Note: the PDK is modified. The flow below ran on IHP SG13G2 with a modified .lib file, in which the cells' delays, pin capacitances and power were randomly rescaled. The results are therefore not those of the original IHP SG13G2. The other PDK files (.lef, .gds, wire RC) are unchanged.

## config.mk

```make
export PLATFORM = ihp-sg13g2
export DESIGN_NAME = multi_channel_temperature_calculator
export DESIGN_NICKNAME = d
export VERILOG_FILES = /design/src/rtl/multi_channel_temperature_calculator.sv
export SDC_FILE = /design/constraint.sdc
export NUM_CORES = 1
export LEC_CHECK = 0
export BUFFER_PORTS_ARGS = -buffer_cell sg13g2_buf_2
export CORE_UTILIZATION = 40
export CTS_CLUSTER_SIZE = 4
export DETAILED_ROUTE_END_ITERATION = 10
export HOLD_SLACK_MARGIN = 0.06
export LIB_FILES = /design/modified/sg13g2_stdcell_typ_1p20V_25C.lib
export PLACE_DENSITY = 0.59
export SYNTH_ARGS = -nofsm -noshare
export SYNTH_HDL_FRONTEND = slang
export SYNTH_SLANG_ARGS = --single-unit
```

## constraint.sdc

```tcl
create_clock -name clk -period 2.6 [get_ports clk]
set_clock_uncertainty 0.15 [all_clocks]
set_input_delay 0.39 -clock clk [delete_from_list [all_inputs] [get_ports clk]]
set_output_delay 0.39 -clock clk [all_outputs]
set_load 0.1 [all_outputs]
```

## src/rtl/multi_channel_temperature_calculator.sv

```systemverilog
// Per-channel temperature = base + coef * sensor, via a shared serial shift-add multiplier.
// Define TEMP_ALARM_EN to add the per-channel over-threshold alarm flags.
module multi_channel_temperature_calculator #(
  parameter int unsigned CHANNELS = 4,
  parameter int unsigned BASE_W   = 8,
  parameter int unsigned COEF_W   = 4,
  parameter int unsigned SENSOR_W = 4,
  parameter int unsigned OUT_W    = 8,
  localparam int unsigned CH_W    = (CHANNELS > 1) ? $clog2(CHANNELS) : 1
) (
  input  logic                clk,
  input  logic                rst,
  input  logic                in_valid,
  output logic                in_ready,
  input  logic [CH_W-1:0]     in_ch,
  input  logic [BASE_W-1:0]   in_base,
  input  logic [COEF_W-1:0]   in_coef,
  input  logic [SENSOR_W-1:0] in_sensor,
  output logic                out_valid,
  input  logic                out_ready,
  output logic [CH_W-1:0]     out_ch,
  output logic [OUT_W-1:0]    out_temp,
  output logic                out_sat,
  input  logic [CH_W-1:0]     rd_ch,
  output logic [OUT_W-1:0]    rd_temp
`ifdef TEMP_ALARM_EN
  ,
  input  logic [OUT_W-1:0]    alarm_thresh,
  output logic [CHANNELS-1:0] alarm
`endif
);

  localparam int unsigned PROD_W = COEF_W + SENSOR_W;
  localparam int unsigned SUM_W  = ((BASE_W > PROD_W) ? BASE_W : PROD_W) + 1;
  localparam int unsigned WIDE_W = (SUM_W > OUT_W) ? SUM_W : OUT_W;
  localparam int unsigned CNT_W  = (SENSOR_W > 1) ? $clog2(SENSOR_W) : 1;

  typedef enum logic [1:0] {StIdle, StMul, StSum, StOut} state_e;

  state_e state_q, state_d;

  logic [CH_W-1:0]     ch_q;
  logic [BASE_W-1:0]   base_q;
  logic [PROD_W-1:0]   mcand_q;
  logic [SENSOR_W-1:0] mplier_q;
  logic [PROD_W-1:0]   acc_q;
  logic [CNT_W-1:0]    cnt_q;
  logic [CH_W-1:0]     out_ch_q;
  logic [OUT_W-1:0]    out_temp_q;
  logic                out_sat_q;
  logic [OUT_W-1:0]    mem_q [CHANNELS];

  logic [SUM_W-1:0]    sum;
  logic [WIDE_W-1:0]   sum_wide;
  logic                sat;
  logic [OUT_W-1:0]    temp_sat;

  // State register
  always_ff @(posedge clk) begin
    if (rst) state_q <= StIdle;
    else     state_q <= state_d;
  end

  // Next-state logic
  always_comb begin
    state_d = state_q;
    case (state_q)
      StIdle:  if (in_valid) state_d = StMul;
      StMul:   if (cnt_q == CNT_W'(SENSOR_W - 1)) state_d = StSum;
      StSum:   state_d = StOut;
      StOut:   if (out_ready) state_d = StIdle;
      default: state_d = StIdle;
    endcase
  end

  // Handshake outputs
  always_comb begin
    in_ready  = (state_q == StIdle);
    out_valid = (state_q == StOut);
  end

  // Widen before clamping so the compare is correct for any OUT_W vs SUM_W.
  assign sum      = SUM_W'(base_q) + SUM_W'(acc_q);
  assign sum_wide = WIDE_W'(sum);
  assign sat      = sum_wide > WIDE_W'({OUT_W{1'b1}});
  assign temp_sat = sat ? {OUT_W{1'b1}} : sum_wide[OUT_W-1:0];

  always_ff @(posedge clk) begin
    if (rst) begin
      ch_q       <= '0;
      base_q     <= '0;
      mcand_q    <= '0;
      mplier_q   <= '0;
      acc_q      <= '0;
      cnt_q      <= '0;
      out_ch_q   <= '0;
      out_temp_q <= '0;
      out_sat_q  <= 1'b0;
    end else begin
      case (state_q)
        StIdle: begin
          if (in_valid) begin
            ch_q     <= in_ch;
            base_q   <= in_base;
            mcand_q  <= PROD_W'(in_coef);
            mplier_q <= in_sensor;
            acc_q    <= '0;
            cnt_q    <= '0;
          end
        end
        StMul: begin
          // LSB-first: mcand_q holds coef << i for multiplier bit i.
          if (mplier_q[0]) acc_q <= acc_q + mcand_q;
          mcand_q  <= mcand_q << 1;
          mplier_q <= mplier_q >> 1;
          cnt_q    <= cnt_q + 1'b1;
        end
        StSum: begin
          out_ch_q   <= ch_q;
          out_temp_q <= temp_sat;
          out_sat_q  <= sat;
        end
        default: ;
      endcase
    end
  end

  // Channel bank; an out-of-range ch_q matches no entry and writes nothing.
  always_ff @(posedge clk) begin
    for (int unsigned c = 0; c < CHANNELS; c++) begin
      if (rst) begin
        mem_q[c] <= '0;
      end else if (state_q == StSum && ch_q == CH_W'(c)) begin
        mem_q[c] <= temp_sat;
      end
    end
  end

  always_comb begin
    rd_temp = '0;
    for (int unsigned c = 0; c < CHANNELS; c++) begin
      if (rd_ch == CH_W'(c)) rd_temp = mem_q[c];
    end
  end

`ifdef TEMP_ALARM_EN
  logic [CHANNELS-1:0] alarm_q;

  // Re-evaluated only when its channel is written; threshold changes alone do nothing.
  always_ff @(posedge clk) begin
    for (int unsigned c = 0; c < CHANNELS; c++) begin
      if (rst) begin
        alarm_q[c] <= 1'b0;
      end else if (state_q == StSum && ch_q == CH_W'(c)) begin
        alarm_q[c] <= temp_sat > alarm_thresh;
      end
    end
  end

  assign alarm = alarm_q;
`endif

  assign out_ch   = out_ch_q;
  assign out_temp = out_temp_q;
  assign out_sat  = out_sat_q;

endmodule

```

## ihp-sg13g2_excerpts/config.mk

```make
# Excerpt of ihp-sg13g2/config.mk
# A value set with ?= is a default, which the design's own settings replace.
export DONT_USE_CELLS += \
sg13g2_lgcp_1 \
sg13g2_sighold \
sg13g2_slgcp_1 \
sg13g2_dfrbp_2
export MIN_ROUTING_LAYER    ?= Metal2
export MAX_ROUTING_LAYER    ?= Metal5
```

## ihp-sg13g2_excerpts/tech.lef

```lef
# Excerpt of ihp-sg13g2/lef/sg13g2_tech.lef
LAYER Metal2
  TYPE ROUTING ;
  DIRECTION VERTICAL ;
  PITCH 0.48 ;
  WIDTH 0.20 ;
END Metal2
LAYER Metal3
  TYPE ROUTING ;
  DIRECTION HORIZONTAL ;
  PITCH 0.42 ;
  WIDTH 0.20 ;
END Metal3
LAYER Metal4
  TYPE ROUTING ;
  DIRECTION VERTICAL ;
  PITCH 0.48 ;
  WIDTH 0.20 ;
END Metal4
LAYER Metal5
  TYPE ROUTING ;
  DIRECTION HORIZONTAL ;
  PITCH 0.42 ;
  WIDTH 0.20 ;
END Metal5
# Excerpt of ihp-sg13g2/lef/sg13g2_stdcell.lef
SITE CoreSite
  CLASS CORE ;
  SIZE 0.48 BY 3.78 ;
END CoreSite
```

## ihp-sg13g2_excerpts/setRC.tcl

```tcl
# Excerpt of ihp-sg13g2/setRC.tcl
# kohm/um and pF/um, for estimates until the routed wires are extracted.
set_layer_rc -layer Metal2 -resistance 2.53519E-03 -capacitance 1.69121E-04
set_layer_rc -layer Metal3 -resistance 1.54329E-03 -capacitance 1.82832E-04
set_layer_rc -layer Metal4 -resistance 6.31424E-04 -capacitance 1.66454E-04
set_layer_rc -layer Metal5 -resistance 6.84051E-04 -capacitance 8.57431E-05
set_wire_rc -signal -resistance 2.07259E-03 -capacitance 1.73072E-04
set_wire_rc -clock -resistance 2.48603E-03 -capacitance 1.44812E-04
```

## ihp-sg13g2_excerpts/modified/cells.lib

```liberty
/* modified .lib: these are not the original PDK's values */
/* Excerpt of the modified library that the flow read. Cells: for some kinds of gate, the type with
   the most instances after synthesis of run 1. It also covers part of the worst setup path after
   synthesis of run 1. Some of that path's arcs have their delay table, with only the index points
   near the path's slews and loads. The other tables are samples, cut to their first index points.
   Other cells, attributes and tables are omitted. */
/* /design/modified/sg13g2_stdcell_typ_1p20V_25C.lib (modified) */
library (sg13g2_stdcell_typ_1p20V_25C) {
  delay_model : table_lookup;
  capacitive_load_unit (1,pf);
  leakage_power_unit : "1pW";
  time_unit : "1ns";
  voltage_unit : "1V";
  nom_voltage : 1.2;
  power_lut_template (POWER_7x7ds1) {
    variable_1 : input_transition_time;
    variable_2 : total_output_net_capacitance;
  }
  lu_table_template (TIMING_DELAY_7x7ds1) {
    variable_1 : input_net_transition;
    variable_2 : total_output_net_capacitance;
  }
  power_lut_template (passive_POWER_7x1ds1) {
    variable_1 : input_transition_time;
  }
  cell (sg13g2_a21oi_1) {
    area : 9.072;
    cell_leakage_power : 272.455;
    pin (Y) {
      direction : "output";
      function : "!((A1*A2)+B1)";
      max_capacitance : 0.3;
    }
    pin (A1) {
      direction : "input";
      capacitance : 0.00253169;
    }
    pin (A2) {
      direction : "input";
      capacitance : 0.00256157;
    }
    pin (B1) {
      direction : "input";
      capacitance : 0.00241776;
    }
  }
  cell (sg13g2_a21oi_2) {
    area : 14.5152;
    pin (Y) {
      direction : "output";
      function : "!((A1*A2)+B1)";
      max_capacitance : 0.6;
      timing () {
        related_pin : "A2";
        timing_sense : negative_unate;
        timing_type : combinational;
        cell_fall (TIMING_DELAY_7x7ds1) {
          index_1 ("0.0186, 0.0966, 0.174");
          index_2 ("0.001, 0.0468, 0.078");
          values ( \
            "0.0663819, 0.224818, 0.329366", \
            "0.111982, 0.285759, 0.391136", \
            "0.141218, 0.338355, 0.448094" \
          );
        }
      }
    }
    pin (A1) {
      direction : "input";
      capacitance : 0.00488295;
    }
    pin (A2) {
      direction : "input";
      capacitance : 0.00510744;
    }
    pin (B1) {
      direction : "input";
      capacitance : 0.00473769;
    }
  }
  cell (sg13g2_and2_1) {
    area : 9.072;
    cell_leakage_power : 200.911;
    pin (X) {
      direction : "output";
      function : "(A*B)";
      max_capacitance : 0.3;
      timing () {
        related_pin : "A";
        timing_sense : positive_unate;
        timing_type : combinational;
        cell_rise (TIMING_DELAY_7x7ds1) {
          index_1 ("0.0186, 0.0966, 0.174");
          index_2 ("0.001, 0.0234, 0.039");
          values ( \
            "0.0596677, 0.121574, 0.160907", \
            "0.0886385, 0.151421, 0.190685", \
            "0.10765, 0.171176, 0.210643" \
          );
        }
      }
    }
    pin (A) {
      direction : "input";
      capacitance : 0.00251713;
    }
    pin (B) {
      direction : "input";
      capacitance : 0.00251076;
    }
  }
  cell (sg13g2_buf_1) {
    area : 7.2576;
    cell_leakage_power : 157.753;
    pin (X) {
      direction : "output";
      function : "A";
      max_capacitance : 0.3;
    }
    pin (A) {
      direction : "input";
      capacitance : 0.00187861;
    }
  }
  cell (sg13g2_buf_16) {
    area : 45.36;
    pin (X) {
      direction : "output";
      function : "A";
      max_capacitance : 4.8;
      timing () {
        related_pin : "A";
        timing_sense : positive_unate;
        timing_type : combinational;
        cell_fall (TIMING_DELAY_7x7ds1) {
          index_1 ("0.0186, 0.0966");
          index_2 ("0.001, 0.3744");
          values ( \
            "0.0959468, 0.196931", \
            "0.152239, 0.25519" \
          );
        }
      }
    }
    pin (A) {
      direction : "input";
      capacitance : 0.0141514;
    }
  }
  cell (sg13g2_buf_4) {
    area : 14.5152;
    pin (X) {
      direction : "output";
      function : "A";
      max_capacitance : 1.2;
      timing () {
        related_pin : "A";
        timing_sense : positive_unate;
        timing_type : combinational;
        cell_rise (TIMING_DELAY_7x7ds1) {
          index_1 ("0.0966, 0.174");
          index_2 ("0.001, 0.0936, 0.156");
          values ( \
            "0.171094, 0.287818, 0.354383", \
            "0.215945, 0.336428, 0.402736" \
          );
        }
        cell_fall (TIMING_DELAY_7x7ds1) {
          index_1 ("0.0186, 0.0966, 0.174, 0.3294");
          index_2 ("0.001, 0.0936");
          values ( \
            "0.0949158, 0.192502", \
            "0.151765, 0.250884", \
            "0.189278, 0.291568", \
            "0.242659, 0.352312" \
          );
        }
      }
    }
    pin (A) {
      direction : "input";
      capacitance : 0.00307278;
    }
  }
  cell (sg13g2_dfrbpq_1) {
    area : 48.9888;
    cell_leakage_power : 1010.82;
    pin (Q) {
      direction : "output";
      function : "IQ";
      max_capacitance : 0.3;
      timing () {
        related_pin : "CLK";
        timing_sense : non_unate;
        timing_type : rising_edge;
        cell_fall (TIMING_DELAY_7x7ds1) {
          index_1 ("0.0186, 0.0966");
          index_2 ("0.001, 0.0234");
          values ( \
            "0.158914, 0.215392", \
            "0.197651, 0.254259" \
          );
        }
      }
    }
    pin (CLK) {
      direction : "input";
      capacitance : 0.00218805;
      internal_power () {
        rise_power (passive_POWER_7x1ds1) {
          index_1 ("0.0186, 0.0966");
          values ( \
            "0.0174539, 0.0168436" \
          );
        }
      }
    }
    pin (D) {
      direction : "input";
      capacitance : 0.0011215;
    }
    pin (RESET_B) {
      direction : "input";
      capacitance : 0.00401846;
    }
    ff (IQ,IQN) {
      clear : "RESET_B'";
      clocked_on : "CLK";
      next_state : "D";
    }
  }
  cell (sg13g2_inv_1) {
    area : 5.4432;
    cell_leakage_power : 88.2045;
    pin (Y) {
      direction : "output";
      function : "!(A)";
      max_capacitance : 0.3;
      timing () {
        related_pin : "A";
        timing_sense : negative_unate;
        timing_type : combinational;
        cell_rise (TIMING_DELAY_7x7ds1) {
          index_1 ("0.0186, 0.0966, 0.174");
          index_2 ("0.001, 0.0234");
          values ( \
            "0.0178913, 0.0738603", \
            "0.0346551, 0.11082", \
            "0.0430296, 0.140096" \
          );
        }
      }
    }
    pin (A) {
      direction : "input";
      capacitance : 0.00306817;
    }
  }
  cell (sg13g2_mux4_1) {
    area : 38.1024;
    cell_leakage_power : 618.417;
    pin (X) {
      direction : "output";
      function : "(A0*(!S0*!S1))+(A1*(S0*!S1))+(A2*(!S0*S1))+(A3*(S0*S1))";
      max_capacitance : 0.3;
      timing () {
        related_pin : "A0";
        timing_sense : positive_unate;
        timing_type : combinational;
        cell_rise (TIMING_DELAY_7x7ds1) {
          index_1 ("0.0186, 0.0966, 0.174");
          index_2 ("0.001, 0.0234");
          values ( \
            "0.173241, 0.273641", \
            "0.214762, 0.315331", \
            "0.249484, 0.351248" \
          );
        }
      }
    }
    pin (A0) {
      direction : "input";
      capacitance : 0.0026711;
    }
    pin (A1) {
      direction : "input";
      capacitance : 0.00264935;
    }
    pin (A2) {
      direction : "input";
      capacitance : 0.00266981;
    }
    pin (A3) {
      direction : "input";
      capacitance : 0.0027291;
    }
    pin (S0) {
      direction : "input";
      capacitance : 0.00791883;
    }
    pin (S1) {
      direction : "input";
      capacitance : 0.00481733;
    }
  }
  cell (sg13g2_nand2_1) {
    area : 7.2576;
    cell_leakage_power : 158.429;
    pin (Y) {
      direction : "output";
      function : "!(A*B)";
      max_capacitance : 0.3;
      timing () {
        related_pin : "A";
        timing_sense : negative_unate;
        timing_type : combinational;
        cell_rise (TIMING_DELAY_7x7ds1) {
          index_1 ("0.0186, 0.0966, 0.174");
          index_2 ("0.001, 0.0234");
          values ( \
            "0.0318052, 0.121604", \
            "0.0611878, 0.181318", \
            "0.075851, 0.228631" \
          );
        }
      }
      internal_power () {
        related_pin : "B";
        rise_power (POWER_7x7ds1) {
          index_1 ("0.0186, 0.0966, 0.174");
          index_2 ("0.001, 0.0234");
          values ( \
            "0.00278132, 0.00299168", \
            "0.0025638, 0.00279759", \
            "0.00272968, 0.00270966" \
          );
        }
      }
    }
    pin (A) {
      direction : "input";
      capacitance : 0.00227988;
    }
    pin (B) {
      direction : "input";
      capacitance : 0.00235271;
    }
  }
  cell (sg13g2_nor2_1) {
    area : 7.2576;
    cell_leakage_power : 122.727;
    pin (Y) {
      direction : "output";
      function : "!(A+B)";
      max_capacitance : 0.3;
      timing () {
        related_pin : "A";
        timing_sense : negative_unate;
        timing_type : combinational;
        cell_rise (TIMING_DELAY_7x7ds1) {
          index_1 ("0.0186, 0.0966");
          index_2 ("0.001, 0.0234");
          values ( \
            "0.0482401, 0.198855", \
            "0.0754522, 0.234646" \
          );
        }
      }
    }
    pin (A) {
      direction : "input";
      capacitance : 0.00285824;
    }
    pin (B) {
      direction : "input";
      capacitance : 0.00274392;
    }
  }
  cell (sg13g2_o21ai_1) {
    area : 9.072;
    cell_leakage_power : 181.095;
    pin (Y) {
      direction : "output";
      function : "!((A1+A2)*B1)";
      max_capacitance : 0.3;
      timing () {
        related_pin : "A1";
        timing_sense : negative_unate;
        timing_type : combinational;
        cell_fall (TIMING_DELAY_7x7ds1) {
          index_1 ("0.0966, 0.174, 0.3294, 0.6408");
          index_2 ("0.001, 0.0234");
          values ( \
            "0.116407, 0.280722", \
            "0.142919, 0.328014", \
            "0.177237, 0.404733", \
            "0.218771, 0.522248" \
          );
        }
      }
      internal_power () {
        related_pin : "B1";
        rise_power (POWER_7x7ds1) {
          index_1 ("0.0186, 0.0966");
          index_2 ("0.001, 0.0234, 0.039");
          values ( \
            "0.00203685, 0.00265452, 0.00264535", \
            "0.00185239, 0.00237064, 0.00241751" \
          );
        }
      }
    }
    pin (A1) {
      direction : "input";
      capacitance : 0.00266352;
    }
    pin (A2) {
      direction : "input";
      capacitance : 0.00263907;
    }
    pin (B1) {
      direction : "input";
      capacitance : 0.00253561;
    }
  }
  cell (sg13g2_or2_1) {
    area : 9.072;
    cell_leakage_power : 261.961;
    pin (X) {
      direction : "output";
      function : "(A+B)";
      max_capacitance : 0.3;
      timing () {
        related_pin : "A";
        timing_sense : positive_unate;
        timing_type : combinational;
        cell_rise (TIMING_DELAY_7x7ds1) {
          index_1 ("0.0186, 0.0966");
          index_2 ("0.001, 0.0234, 0.039");
          values ( \
            "0.0665127, 0.144362, 0.195613", \
            "0.110366, 0.188833, 0.240147" \
          );
        }
      }
    }
    pin (A) {
      direction : "input";
      capacitance : 0.00291312;
    }
    pin (B) {
      direction : "input";
      capacitance : 0.0027106;
    }
  }
  cell (sg13g2_tiehi) {
    area : 7.2576;
    cell_leakage_power : 110.326;
    pin (L_HI) {
      direction : "output";
      function : "1";
    }
  }
  cell (sg13g2_xnor2_1) {
    area : 14.5152;
    cell_leakage_power : 422.644;
    pin (Y) {
      direction : "output";
      function : "!(A^B)";
      max_capacitance : 0.3;
      timing () {
        related_pin : "A";
        timing_sense : non_unate;
        timing_type : combinational;
        cell_rise (TIMING_DELAY_7x7ds1) {
          index_1 ("0.0186, 0.0966");
          index_2 ("0.001, 0.0234");
          values ( \
            "0.0549401, 0.188279", \
            "0.0827572, 0.220769" \
          );
        }
      }
    }
    pin (A) {
      direction : "input";
      capacitance : 0.00483474;
    }
    pin (B) {
      direction : "input";
      capacitance : 0.00437595;
    }
  }
}
```

# results with the modified .lib
; ---- Use of the excerpt's cells after synthesis of run 1
[synth_cells_by_type]
columns = cell_type, count, total_area_um2
row1 = dfrbpq_1, 77, 3772.1
row2 = nand2_1, 70, 508.0
row3 = o21ai_1, 61, 553.4
row4 = a21oi_1, 40, 362.9
row5 = buf_1, 40, 290.3
row6 = nor2_1, 40, 290.3
row7 = inv_1, 13, 70.8
row8 = mux4_1, 8, 304.8
row9 = and2_1, 8, 72.6
row10 = a21oi_2, 7, 101.6
row11 = xnor2_1, 7, 101.6
row12 = buf_4, 5, 72.6
row13 = or2_1, 3, 27.2
row14 = buf_16, 1, 45.4
row15 = tiehi, 1, 7.3
row16 = other types (16), 104, 1131.7
row17 = total, 485, 7712.5

; ---- Cell delays on the worst setup path before layout of run 1
; Ideal clock, no wire load.
[synth_path_start]
path_type = reg-to-reg
launch_clk_at_ns = 0.0000
[synth_path_arcs]
columns = cell_type, arc, edge_in_out, input_transition_ns, load_pF, arc_delay_ns, t_out_ns
row1 = dfrbpq_1, CLK->Q, rise->fall, 0.0000, 0.0139, 0.1822, 0.1822
row2 = buf_16, A->X, fall->fall, 0.0531, 0.0202, 0.1260, 0.3083
row3 = a22oi_1, A1->Y, fall->rise, 0.0319, 0.0056, 0.1399, 0.4482
row4 = o21ai_1, A1->Y, rise->fall, 0.1464, 0.0029, 0.1489, 0.5970
row5 = buf_4, A->X, fall->fall, 0.0824, 0.0121, 0.1533, 0.7504
row6 = a21o_1, A1->X, fall->fall, 0.0405, 0.0025, 0.1706, 0.9209
row7 = a221oi_1, A2->Y, fall->rise, 0.0432, 0.0055, 0.2747, 1.1956
row8 = o21ai_1, A1->Y, rise->fall, 0.2262, 0.0029, 0.1717, 1.3674
row9 = buf_4, A->X, fall->fall, 0.0985, 0.0322, 0.1861, 1.5535
row10 = a22oi_1, A1->Y, fall->rise, 0.0627, 0.0032, 0.1355, 1.6890
row11 = buf_4, A->X, rise->rise, 0.1150, 0.0162, 0.2011, 1.8901
row12 = a21oi_2, A2->Y, rise->fall, 0.0571, 0.0011, 0.0894, 1.9795
[synth_capture]
arrival_time_ns = 1.9795
t_required_ns = 2.3036
path_slack_ns = 0.3241

# results with the modified .lib
==> impl_metrics.xml, run 1 <==
<?xml version="1.0" encoding="UTF-8"?>
<metrics>
  <group name="run_status">
    <metric name="status" unit="">finished with violations</metric>
    <metric name="violated_checks" unit="">fanout limit</metric>
  </group>
  <group name="global_route">
    <metric name="global_route.overflow_total" unit="">0</metric>
    <metric name="grt_pass1_wl" unit="mm">23.8</metric>
    <metric name="grt_max_degree" unit="">17</metric>
    <metric name="number_of_antenna_violations_at_the_first_check_in_global_routing" unit="">0</metric>
    <metric name="via_count_of_the_first_global_routing_pass" unit="">3818</metric>
    <metric name="globalRouteTotalUtil" unit="%">6.79</metric>
  </group>
  <group name="sta">
    <metric name="setup_viol" unit="">0</metric>
    <metric name="timing_hold_violations_final" unit="">0</metric>
    <metric name="timing.final.crit_share" unit="%">91.9</metric>
    <metric name="fin_setup_tns" unit="ns">0</metric>
    <metric name="fanout_violations" unit="">1</metric>
    <metric name="final.setup.worst_slack" unit="ns">0.211</metric>
    <metric name="slew-limit-headroom" unit="%">77.9</metric>
    <metric name="max_clock_freq" unit="MHz">419</metric>
    <metric name="finalCriticalPeriod" unit="ns">2.39</metric>
    <metric name="report.final.slew_viol_count" unit="">0</metric>
    <metric name="worst_pin_slew" unit="ns">0.555</metric>
  </group>
  <group name="power_and_ir_drop">
    <metric name="design_power_total" unit="uW">4060</metric>
    <metric name="cellLeakagePower" unit="uW">1.20</metric>
    <metric name="vdd_drop_max" unit="V">0.00595</metric>
    <metric name="cellPowerDensity" unit="nW/um^2">443</metric>
  </group>
  <group name="clocking">
    <metric name="cts_inserted_buffers" unit="">17</metric>
    <metric name="tritoncts" unit="">done</metric>
    <metric name="tritoncts_num_sinks" unit="">77</metric>
    <metric name="htree_levels" unit="">4</metric>
    <metric name="clock_tree.root_cell" unit="">buf_4</metric>
    <metric name="clock_tree.buffer_depth" unit="">2</metric>
    <metric name="insertion_delay" unit="ns">0.51</metric>
    <metric name="cts.clk_slew.worst_paths" unit="ns">0.06</metric>
  </group>
  <group name="place">
    <metric name="hpwl" unit="mm">10.9</metric>
    <metric name="globalplace.congestion" unit="">0.499</metric>
    <metric name="dp_slack" unit="ns">0.177</metric>
    <metric name="buffer_ports.inserted" unit="">44</metric>
  </group>
  <group name="run">
    <metric name="drv.max_cap_violation_count" unit="">0</metric>
  </group>
  <group name="worst_setup_path">
    <metric name="cpPeakStageDelay" unit="ns">0.30</metric>
    <metric name="r2r.worst_path.cells" unit="">8</metric>
    <metric name="crit_path_start_kind" unit="">flip-flop</metric>
    <metric name="reg2reg_setup_slack" unit="ns">0.21</metric>
    <metric name="critical_path.reg2reg.startpoint" unit="">acc_q[1]</metric>
    <metric name="critical_path.cell_chain" unit="">a22oi_1 -&gt; o21ai_1 -&gt; a21o_1 -&gt; a221oi_1 -&gt; o21ai_1 -&gt; buf_1 -&gt; a21oi_2 -&gt; o21ai_1</metric>
    <metric name="required_time_worst_endpoint" unit="ns">2.79</metric>
    <metric name="cp_max_fo" unit="">8</metric>
    <metric name="critical_path.most_common_cell" unit="">o21ai_1</metric>
    <metric name="critical_path_arrival" unit="ns">2.58</metric>
    <metric name="path_class" unit="">flip-flop to flip-flop</metric>
    <metric name="r2r-end" unit="">mem_q[0][4]</metric>
    <metric name="cpLargestDelayFamily" unit="">compound AO/OA/AOI/OAI gates</metric>
    <metric name="crit_path_end_kind" unit="">flip-flop</metric>
    <metric name="worst_path_bufs_invs" unit="">1</metric>
    <metric name="slowest_stage" unit="">o21ai_1</metric>
  </group>
  <group name="finish">
    <metric name="final-seq-area" unit="um^2">3770</metric>
    <metric name="diodes_inserted" unit="">0</metric>
    <metric name="fillerInstances" unit="">1132</metric>
    <metric name="fraction_of_layout_instances_using_a_drive_strength_above_1" unit="%">11.9</metric>
    <metric name="layout.nets" unit="">652</metric>
    <metric name="multi_input_comb_area" unit="um^2">3400</metric>
    <metric name="mostFrequentLayoutCells" unit="">dfrbpq_1, tiehi, nand2_1</metric>
    <metric name="layout-area-overhead-vs-synth" unit="%">18.6</metric>
  </group>
  <group name="synth">
    <metric name="syn-mean-instance-area" unit="um^2">15.9</metric>
    <metric name="yosys_warnings" unit="">1</metric>
    <metric name="ys_types" unit="">31</metric>
    <metric name="postSynthCellCount" unit="">485</metric>
    <metric name="synth.cell_area" unit="um^2">7710</metric>
    <metric name="synth-seq-area-share" unit="%">48.9</metric>
    <metric name="yosys_register_bits" unit="">77</metric>
  </group>
  <group name="route">
    <metric name="detail_route.iter0.violations" unit="">150</metric>
    <metric name="drc" unit="">0</metric>
    <metric name="drt_pre_antenna_iters" unit="">4</metric>
    <metric name="drt-wirelength-per-cell" unit="um">23.3</metric>
    <metric name="finalWirelength" unit="mm">14.6</metric>
    <metric name="detail_route.vias_per_cell" unit="">5.86</metric>
    <metric name="vias" unit="">3683</metric>
    <metric name="drtAntennaViolNets" unit="">0</metric>
  </group>
  <group name="floorplan">
    <metric name="die_width" unit="um">174</metric>
    <metric name="starting_density" unit="%">41.0</metric>
    <metric name="design.die.area" unit="um^2">30200</metric>
    <metric name="floorplan.io_pins" unit="">45</metric>
    <metric name="tap_cells" unit="">0</metric>
    <metric name="die_height" unit="um">174</metric>
    <metric name="rows" unit="">36</metric>
    <metric name="core_region_area" unit="um^2">18800</metric>
  </group>
  <group name="worst_hold_path">
    <metric name="holdPathEnd" unit="">state_q[0]</metric>
    <metric name="hold_path_startpoint" unit="">out_ready</metric>
    <metric name="worstHoldPathType" unit="">input port to flip-flop</metric>
    <metric name="hold_path_depth" unit="">4</metric>
  </group>
</metrics>
==> routing by layer <==
metal	vias up	routed length [um]	track usage, %
Metal1	1958	-	-
Metal4	0	192	0
Metal5	-	0	0
Metal3	43	6420	10.6
Metal2	1682	8020	17.4
==> area by class of cell <==
class                   count  share of cell area (%)
flip-flops and latches     77                    41.2
multi-input cells         344                    37.2
repair buffers             98                    10.1
tie cells                  77                    6.11
clock buffers              20                    4.58
inverters                  13                   0.773
==> cell families after synthesis <==
kind of cell,synth area share [%]
other,0.0941
buffers and inverters,6.87
multiplexers,4.42
AND/OR/NAND/NOR,20.2
flip-flops,48.9
AO/OA/AOI/OAI,17.3
XOR/XNOR,2.26
==> power breakdown <==
part           internal, uW  switching, uW  total [uW]
Sequential             2550           14.0        2570
Combinational           121           86.0         207
Clock                   990            292        1280
Total                  3660            392        4060
==> state kept, by name, summed over array words and instances (netlist names), 2 cells and up <==
name	cells
state_q	2
ch_q	2
out_temp	8
mplier_q	4
cnt_q	2
out_ch	2
acc_q	8
mem_q	32
base_q	8
mcand_q	8
==> what timing repair did <==
item	4_1_cts	5_1_grt
setup buffers	0	3
endpoints found under the hold margin	13	0
setup endpoints to repair	0	36
hold buffers	14	0
resized for setup	0	1
==> worst max-delay path by stage <==
stage	startpoint	end	slack (ns)	cells past startpoint
final	acc_q[1]	mem_q[0][4]	0.21	8
after global routing	acc_q[1]	mem_q[0][2]	-0.03	8
after detailed placement	acc_q[1]	mem_q[0][2]	0.18	8
after floorplan	acc_q[0]	out_temp[5]	0.32	11
after global placement	acc_q[1]	out_temp[0]	0.24	7
after CTS	acc_q[1]	mem_q[0][2]	0.15	8
==> cell usage after synthesis <==
library cell  count  area, um^2
a21o_1            8         102
a21oi_1          40         363
a21oi_2           7         102
a221oi_1          5        72.6
a22oi_1          13         141
and2_1            8        72.6
and3_1            1        12.7
buf_1            40         290
buf_16            1        45.4
buf_2             3        27.2
buf_4             5        72.6
buf_8             1        23.6
dfrbpq_1         77        3770
inv_1            13        70.8
mux2_1            2        36.3
mux4_1            8         305
nand2_1          70         508
nand2b_1          9        81.6
nand3_1          22         200
nand3b_1          4        50.8
nand4_1           4        43.5
nor2_1           40         290
nor2b_1           3        27.2
nor3_1           15         136
nor4_1            7        76.2
o21ai_1          61         553
or2_1             3        27.2
or4_1             2        29.0
tiehi             1        7.26
xnor2_1           7         102
xor2_1            5        72.6
==> metrics by stage <==
stage	hold slack, ns	util, %	cell area, um^2	std cells
after global placement	0.165	45.1	8480	592
after CTS	0.0904	48.5	9120	626
after global routing	0.0793	48.6	9150	629
after detailed placement	0.173	45.1	8480	592
after floorplan	0.151	-	8260	561
final	0.112	48.6	9150	629
==> worst reg2reg max path: cells and delay by family, from the launching register on <==
family          cells  stage delay [ns]
flops               1             0.27
buf+inv             1             0.28
compound gates      7             1.52
Note: power is estimated with default switching activity, not from simulation.
==> inputs of run 2 (changes only) <==
Settings changed: CORE_UTILIZATION 40 to 30, PLACE_DENSITY 0.59 to 0.46.
# results with the modified .lib
==> run 2 against run 1 <==
Effect of this change: the flow still finishes with violations (fanout limit); flip-flop and latch count unchanged; non-clock buffer count decreased by 6; clock power grew 76%; design area grew 2.5%; register-to-register slack gained 0.03 ns; clock-buffer cell count is the same; via count decreased by 3.1%; sequential share of layout area down 1.0 points; utilization decreased by 12 points; largest power group unchanged.
==> impl_metrics.xml, run 2 (synthesis gave the netlist of run 1 again) <==
<?xml version="1.0" encoding="UTF-8"?>
<metrics>
  <group name="finish">
    <metric name="diodes_inserted" unit="">0</metric>
    <metric name="layout.nets" unit="">646</metric>
    <metric name="layout.core_utilization" unit="%">37.0</metric>
    <metric name="regMostFlops" unit="">mem_q</metric>
    <metric name="fraction_of_layout_instances_using_a_drive_strength_above_1" unit="%">12.0</metric>
    <metric name="number_of_flip_flops_under_the_largest_register_name" unit="">32</metric>
    <metric name="fillerInstances" unit="">1652</metric>
    <metric name="mostFrequentLayoutCells" unit="">dfrbpq_1, tiehi, nand2_1</metric>
    <metric name="layout-area-overhead-vs-synth" unit="%">21.6</metric>
    <metric name="postLayoutCellArea" unit="um^2">9380</metric>
  </group>
  <group name="sta">
    <metric name="timing_hold_violations_final" unit="">0</metric>
    <metric name="fin_setup_tns" unit="ns">0</metric>
    <metric name="setup_viol" unit="">0</metric>
    <metric name="worst_pin_slew" unit="ns">0.723</metric>
    <metric name="max_clock_freq" unit="MHz">424</metric>
    <metric name="fanout_violations" unit="">1</metric>
    <metric name="report.final.slew_viol_count" unit="">0</metric>
    <metric name="finalCriticalPeriod" unit="ns">2.36</metric>
    <metric name="slew-limit-headroom" unit="%">71.2</metric>
    <metric name="timing.final.crit_share" unit="%">90.8</metric>
    <metric name="final.setup.worst_slack" unit="ns">0.240</metric>
  </group>
  <group name="route">
    <metric name="detail_route.iter0.violations" unit="">181</metric>
    <metric name="drtAntennaViolNets" unit="">0</metric>
    <metric name="finalWirelength" unit="mm">15.3</metric>
    <metric name="drc" unit="">0</metric>
    <metric name="vias" unit="">3569</metric>
    <metric name="length_of_routed_wiring_on_metal2" unit="mm">8.51</metric>
    <metric name="drt-wirelength-per-cell" unit="um">24.6</metric>
    <metric name="detail_route.vias_per_cell" unit="">5.73</metric>
    <metric name="metal3RoutedLength" unit="mm">6.51</metric>
    <metric name="drt_pre_antenna_iters" unit="">4</metric>
    <metric name="routed-wl-metal4" unit="um">312</metric>
  </group>
  <group name="worst_setup_path">
    <metric name="critical_path.most_common_cell" unit="">o21ai_1</metric>
    <metric name="critical_path.reg2reg.startpoint" unit="">base_q[0]</metric>
    <metric name="cpPeakStageDelay" unit="ns">0.31</metric>
    <metric name="critical_path.cell_chain" unit="">a22oi_1 -&gt; o21ai_1 -&gt; a21o_1 -&gt; a221oi_1 -&gt; o21ai_1 -&gt; buf_1 -&gt; a21oi_2 -&gt; a21oi_1</metric>
    <metric name="slowest_stage" unit="">a221oi_1</metric>
    <metric name="cpLargestDelayFamily" unit="">compound AO/OA/AOI/OAI gates</metric>
    <metric name="crit_path_start_kind" unit="">flip-flop</metric>
    <metric name="required_time_worst_endpoint" unit="ns">2.73</metric>
    <metric name="r2r.worst_path.cells" unit="">8</metric>
    <metric name="path_class" unit="">flip-flop to flip-flop</metric>
    <metric name="cp_max_fo" unit="">5</metric>
    <metric name="critical_path_arrival" unit="ns">2.49</metric>
    <metric name="r2r-end" unit="">out_temp[4]</metric>
    <metric name="worst_path_bufs_invs" unit="">1</metric>
    <metric name="reg2reg_setup_slack" unit="ns">0.24</metric>
    <metric name="crit_path_end_kind" unit="">flip-flop</metric>
  </group>
  <group name="place">
    <metric name="hpwl" unit="mm">12.0</metric>
    <metric name="dp_slack" unit="ns">0.179</metric>
    <metric name="buffer_ports.inserted" unit="">44</metric>
    <metric name="globalplace.congestion" unit="">0.493</metric>
    <metric name="post_dp_cell_area" unit="um^2">8510</metric>
  </group>
  <group name="power_and_ir_drop">
    <metric name="cellPowerDensity" unit="nW/um^2">535</metric>
    <metric name="pwr-share-comb" unit="%">3.8</metric>
    <metric name="design_power_total" unit="uW">5020</metric>
    <metric name="netSwitchingFraction" unit="%">8.75</metric>
    <metric name="clock_power_share" unit="%">44.9</metric>
    <metric name="power.switching" unit="uW">439</metric>
    <metric name="seqPwrFrac" unit="%">51.3</metric>
    <metric name="cellLeakagePower" unit="uW">1.95</metric>
    <metric name="p_int" unit="uW">4580</metric>
    <metric name="vdd_drop_max" unit="V">0.0136</metric>
  </group>
  <group name="run_status">
    <metric name="status" unit="">finished with violations</metric>
    <metric name="violated_checks" unit="">fanout limit</metric>
  </group>
  <group name="worst_hold_path">
    <metric name="holdPathEnd" unit="">base_q[4]</metric>
    <metric name="hold_path_startpoint" unit="">in_base[4]</metric>
    <metric name="worstHoldPathType" unit="">input port to flip-flop</metric>
    <metric name="hold_path_depth" unit="">3</metric>
  </group>
  <group name="global_route">
    <metric name="via_count_of_the_first_global_routing_pass" unit="">3733</metric>
    <metric name="number_of_antenna_violations_at_the_first_check_in_global_routing" unit="">0</metric>
    <metric name="grt_max_degree" unit="">17</metric>
    <metric name="global_route.overflow_total" unit="">0</metric>
    <metric name="globalRouteTotalUtil" unit="%">5.64</metric>
    <metric name="grt_pass1_wl" unit="mm">24.7</metric>
  </group>
  <group name="floorplan">
    <metric name="rows" unit="">42</metric>
    <metric name="design.die.area" unit="um^2">38200</metric>
    <metric name="starting_density" unit="%">30.4</metric>
    <metric name="tap_cells" unit="">0</metric>
    <metric name="core_region_area" unit="um^2">25400</metric>
    <metric name="floorplan.io_pins" unit="">45</metric>
    <metric name="die_height" unit="um">195</metric>
    <metric name="die_width" unit="um">195</metric>
  </group>
  <group name="clocking">
    <metric name="insertion_delay" unit="ns">0.43</metric>
    <metric name="clock_tree.buffer_depth" unit="">2</metric>
    <metric name="tritoncts" unit="">done</metric>
    <metric name="tritoncts_num_sinks" unit="">77</metric>
    <metric name="cts.clk_slew.worst_paths" unit="ns">0.04</metric>
    <metric name="clock_tree.root_cell" unit="">buf_8</metric>
    <metric name="htree_levels" unit="">4</metric>
    <metric name="cts_inserted_buffers" unit="">17</metric>
  </group>
  <group name="run">
    <metric name="drv.max_cap_violation_count" unit="">0</metric>
  </group>
</metrics>
==> run 2: changes by cell type in the layout (fill, tap and decap cells not counted) <==
cell / previous run / this run
buf_8: 16 / 1
buf_1: 36 / 39
dlygate4sd3_1: 14 / 5
buf_16: 0 / 16
buf_4: 1 / 0
==> run 2: stage by stage <==
| step | std cells | hold slack, ns |
|---|---|---|
| 3_3_place_gp | 597 | 0.163 |
| 6_report | 623 | 0.0716 |
| 4_1_cts | 622 | 0.0628 |
| 3_5_place_dp | 597 | 0.171 |
| 2_1_floorplan | 561 | 0.151 |
| 5_1_grt | 623 | 0.0606 |
==> run 2: timing repair <==
action,4_1_cts,5_1_grt
hold buffers,5,0
setup buffers,0,1
gates resized for setup,0,3
endpoints found under the hold margin,5,0
endpoints found under the setup margin,0,23
==> run 2: cell type report <==
class                      instances  area, um^2  area share (%)
multi-input combinational        344        3400            36.3
tie                               77         559            5.96
timing repair buffer              92         800            8.53
clock buffer                      20         777            8.28
inverter                          13        70.8           0.754
sequential                        77        3770            40.2
==> run 2: metal layers <==
layer   vias to the layer above  global-route usage (%)  share of wire, %
Metal4                        0                  0.0116               2.0
Metal5                        -                       0                 0
Metal3                       56                    8.62                42
Metal1                     1948                       -                 -
Metal2                     1565                    14.6                56
==> run 2: worst min-delay path: stages <==
cell     delay, ns
buf_2         0.08
nand2_1       0.05
a21oi_1       0.08
==> run 2: worst max-delay path by stage <==
stage                         start  slack, ns          end  depth (start not counted)
final                     base_q[0]       0.24  out_temp[4]                          8
after global routing      base_q[1]      -0.02  out_temp[1]                          8
after CTS                 base_q[0]       0.16  mem_q[2][1]                          8
after detailed placement  base_q[0]       0.18  mem_q[2][3]                          8
after global placement    base_q[0]       0.25  mem_q[2][3]                          8
after floorplan            acc_q[0]       0.32  out_temp[5]                         11
==> run 2: power groups by stage <==
stage | sequential, uW | clock [uW] | combinational, uW
floorplan | 2600 | 0 | 141
global placement | 2610 | 0 | 183
detailed placement | 2610 | 0 | 184
CTS | 2570 | 2290 | 193
global route | 2570 | 2350 | 213
finish | 2570 | 2250 | 193
==> inputs of run 3 (changes only) <==
Settings changed: CORE_UTILIZATION 30 to 33, PLACE_DENSITY 0.46 to 0.5.
# results with the modified .lib
==> run 3 against run 2 <==
Effect of this change: sequential power barely moved; worst setup slack got worse by 0.056 ns; highest routed layer unchanged; critical endpoint is now mem_q[0][0]; design area rose by 1.3%; the flow still finishes with violations (fanout limit).
==> impl_metrics.xml, run 3 (synthesis gave the netlist of run 1 again) <==
<?xml version="1.0" encoding="UTF-8"?>
<metrics>
  <group name="route">
    <metric name="drc" unit="">0</metric>
    <metric name="drt-wirelength-per-cell" unit="um">23.6</metric>
    <metric name="length_of_routed_wiring_on_metal2" unit="mm">7.94</metric>
    <metric name="detail_route.vias_per_cell" unit="">5.71</metric>
    <metric name="metal3RoutedLength" unit="mm">6.70</metric>
    <metric name="finalWirelength" unit="mm">14.8</metric>
    <metric name="routed-wl-metal4" unit="um">202</metric>
    <metric name="drt_pre_antenna_iters" unit="">4</metric>
    <metric name="detail_route.iter0.violations" unit="">117</metric>
    <metric name="drtAntennaViolNets" unit="">0</metric>
    <metric name="vias" unit="">3593</metric>
  </group>
  <group name="floorplan">
    <metric name="design.die.area" unit="um^2">35300</metric>
    <metric name="rows" unit="">40</metric>
    <metric name="die_width" unit="um">188</metric>
    <metric name="core_region_area" unit="um^2">23000</metric>
    <metric name="die_height" unit="um">188</metric>
    <metric name="tap_cells" unit="">0</metric>
    <metric name="starting_density" unit="%">33.5</metric>
    <metric name="floorplan.io_pins" unit="">45</metric>
  </group>
  <group name="power_and_ir_drop">
    <metric name="clock_power_share" unit="%">44.8</metric>
    <metric name="cellPowerDensity" unit="nW/um^2">530</metric>
    <metric name="power.switching" unit="uW">442</metric>
    <metric name="pwr-share-comb" unit="%">4.1</metric>
    <metric name="cellLeakagePower" unit="uW">1.67</metric>
    <metric name="p_int" unit="uW">4600</metric>
    <metric name="design_power_total" unit="uW">5040</metric>
    <metric name="seqPwrFrac" unit="%">51.1</metric>
    <metric name="netSwitchingFraction" unit="%">8.78</metric>
    <metric name="vdd_drop_max" unit="V">0.00709</metric>
  </group>
  <group name="worst_setup_path">
    <metric name="path_class" unit="">flip-flop to flip-flop</metric>
    <metric name="crit_path_end_kind" unit="">flip-flop</metric>
    <metric name="r2r-end" unit="">mem_q[0][0]</metric>
    <metric name="critical_path.most_common_cell" unit="">o21ai_1</metric>
    <metric name="reg2reg_setup_slack" unit="ns">0.18</metric>
    <metric name="cp_max_fo" unit="">8</metric>
    <metric name="crit_path_start_kind" unit="">flip-flop</metric>
    <metric name="r2r.worst_path.cells" unit="">9</metric>
    <metric name="required_time_worst_endpoint" unit="ns">2.72</metric>
    <metric name="slowest_stage" unit="">o21ai_1</metric>
    <metric name="critical_path_arrival" unit="ns">2.54</metric>
    <metric name="cpPeakStageDelay" unit="ns">0.32</metric>
    <metric name="critical_path.reg2reg.startpoint" unit="">acc_q[1]</metric>
    <metric name="critical_path.cell_chain" unit="">a22oi_1 -&gt; o21ai_1 -&gt; a21o_1 -&gt; a221oi_1 -&gt; o21ai_1 -&gt; buf_1 -&gt; a22oi_1 -&gt; buf_2 -&gt; o21ai_1</metric>
  </group>
  <group name="finish">
    <metric name="layout.nets" unit="">652</metric>
    <metric name="regMostFlops" unit="">mem_q</metric>
    <metric name="number_of_flip_flops_under_the_largest_register_name" unit="">32</metric>
    <metric name="diodes_inserted" unit="">0</metric>
    <metric name="layout-area-overhead-vs-synth" unit="%">23.2</metric>
    <metric name="layout.core_utilization" unit="%">41.3</metric>
    <metric name="mostFrequentLayoutCells" unit="">dfrbpq_1, tiehi, nand2_1</metric>
    <metric name="postLayoutCellArea" unit="um^2">9500</metric>
    <metric name="fraction_of_layout_instances_using_a_drive_strength_above_1" unit="%">12.1</metric>
  </group>
  <group name="global_route">
    <metric name="routing_usage_on_metal3" unit="%">9.72</metric>
    <metric name="grt_max_degree" unit="">17</metric>
    <metric name="via_count_of_the_first_global_routing_pass" unit="">3731</metric>
    <metric name="globalRouteTotalUtil" unit="%">5.84</metric>
    <metric name="grt_pass1_wl" unit="mm">23.4</metric>
    <metric name="grt_util_metal4" unit="%">0</metric>
    <metric name="use_metal2" unit="%">14.1</metric>
    <metric name="global_route.peak_usage_layer" unit="">Metal2</metric>
    <metric name="global_route.overflow_total" unit="">0</metric>
    <metric name="number_of_antenna_violations_at_the_first_check_in_global_routing" unit="">0</metric>
  </group>
  <group name="worst_hold_path">
    <metric name="holdPathEnd" unit="">mem_q[0][1]</metric>
    <metric name="worstHoldPathType" unit="">flip-flop to flip-flop</metric>
    <metric name="hold_path_depth" unit="">2</metric>
    <metric name="hold_path_startpoint" unit="">mem_q[0][1]</metric>
  </group>
  <group name="clocking">
    <metric name="tritoncts_num_sinks" unit="">77</metric>
    <metric name="clock_tree.buffer_depth" unit="">2</metric>
    <metric name="insertion_delay" unit="ns">0.45</metric>
    <metric name="clock_tree.root_cell" unit="">buf_8</metric>
    <metric name="htree_levels" unit="">4</metric>
    <metric name="tritoncts" unit="">done</metric>
    <metric name="cts.clk_slew.worst_paths" unit="ns">0.05</metric>
    <metric name="cts_inserted_buffers" unit="">17</metric>
  </group>
  <group name="place">
    <metric name="globalplace.congestion" unit="">0.505</metric>
    <metric name="hpwl" unit="mm">11.1</metric>
    <metric name="buffer_ports.inserted" unit="">44</metric>
    <metric name="post_dp_cell_area" unit="um^2">8470</metric>
  </group>
  <group name="sta">
    <metric name="report.final.slew_viol_count" unit="">0</metric>
    <metric name="fin_setup_tns" unit="ns">0</metric>
    <metric name="finalCriticalPeriod" unit="ns">2.42</metric>
    <metric name="timing.final.crit_share" unit="%">92.9</metric>
    <metric name="fanout_violations" unit="">1</metric>
    <metric name="timing_hold_violations_final" unit="">0</metric>
    <metric name="setup_viol" unit="">0</metric>
    <metric name="max_clock_freq" unit="MHz">414</metric>
    <metric name="rsz0062_at_grt" unit="">yes</metric>
    <metric name="worst_hold_slack" unit="ns">0.181</metric>
    <metric name="slew-limit-headroom" unit="%">77.1</metric>
    <metric name="worst_pin_slew" unit="ns">0.575</metric>
  </group>
  <group name="run">
    <metric name="drv.max_cap_violation_count" unit="">0</metric>
  </group>
  <group name="run_status">
    <metric name="status" unit="">finished with violations</metric>
    <metric name="violated_checks" unit="">fanout limit</metric>
  </group>
</metrics>
-- run 3: cell types whose count changed in the layout (fill, tap and decap cells not counted), sizes merged --
cell	previous run	this run
dlygate4sd3	5	13
buf	107	105
-- run 3: final cells by class --
cell class / count / area, um^2
Fill cell: 1450 / 13500
Inverter: 13 / 70.8
Timing Repair Buffer: 98 / 916
Multi-Input combinational cell: 344 / 3410
Sequential cell: 77 / 3770
Clock buffer: 20 / 777
Tie cell: 77 / 559
-- run 3: power by group through the flow --
| stage | Combinational [uW] | Sequential, uW | Clock, uW |
|---|---|---|---|
| final | 206 | 2570 | 2260 |
| after CTS | 200 | 2570 | 2290 |
| after floorplan | 141 | 2600 | 0 |
| after detailed placement | 180 | 2610 | 0 |
| after global placement | 180 | 2610 | 0 |
| after global routing | 226 | 2570 | 2350 |
-- run 3: worst max-delay path: cells and delay by family (launching register included) --
| family | cells | cell delay (ns) |
|---|---|---|
| compound gates | 7 | 1.42 |
| buf+inv | 2 | 0.42 |
| flops | 1 | 0.26 |
-- run 3: per-stage QoR --
step | setup slack (ns) | cells
global route | -0.0132 | 629
detailed placement | 0.0790 | 591
global placement | 0.178 | 591
floorplan | 0.324 | 561
finish | 0.184 | 629
CTS | 0.0664 | 622
-- run 3: repair_timing --
| item | CTS | global route |
|---|---|---|
| setup endpoints to repair | 0 | 32 |
| setup buffers | 0 | 5 |
| resized for setup | 0 | 3 |
| hold buffers | 11 | 2 |
| hold endpoints to repair | 11 | 2 |
-- run 3: worst max path at each step --
stage               depth (start not counted)      from          end
floorplan                                  11  acc_q[0]  out_temp[5]
global placement                            7  acc_q[1]  out_temp[0]
detailed placement                          7  acc_q[1]  mem_q[0][0]
CTS                                         7  acc_q[1]  mem_q[0][0]
global route                                9  acc_q[1]  mem_q[0][0]
finish                                      9  acc_q[1]  mem_q[0][0]
-- run 3: metal layers --
metal | share of wire [%] | vias up
Metal1 | - | 1952
Metal2 | 54 | 1613
Metal3 | 45 | 28
Metal4 | 1.4 | 0
Metal5 | 0 | -
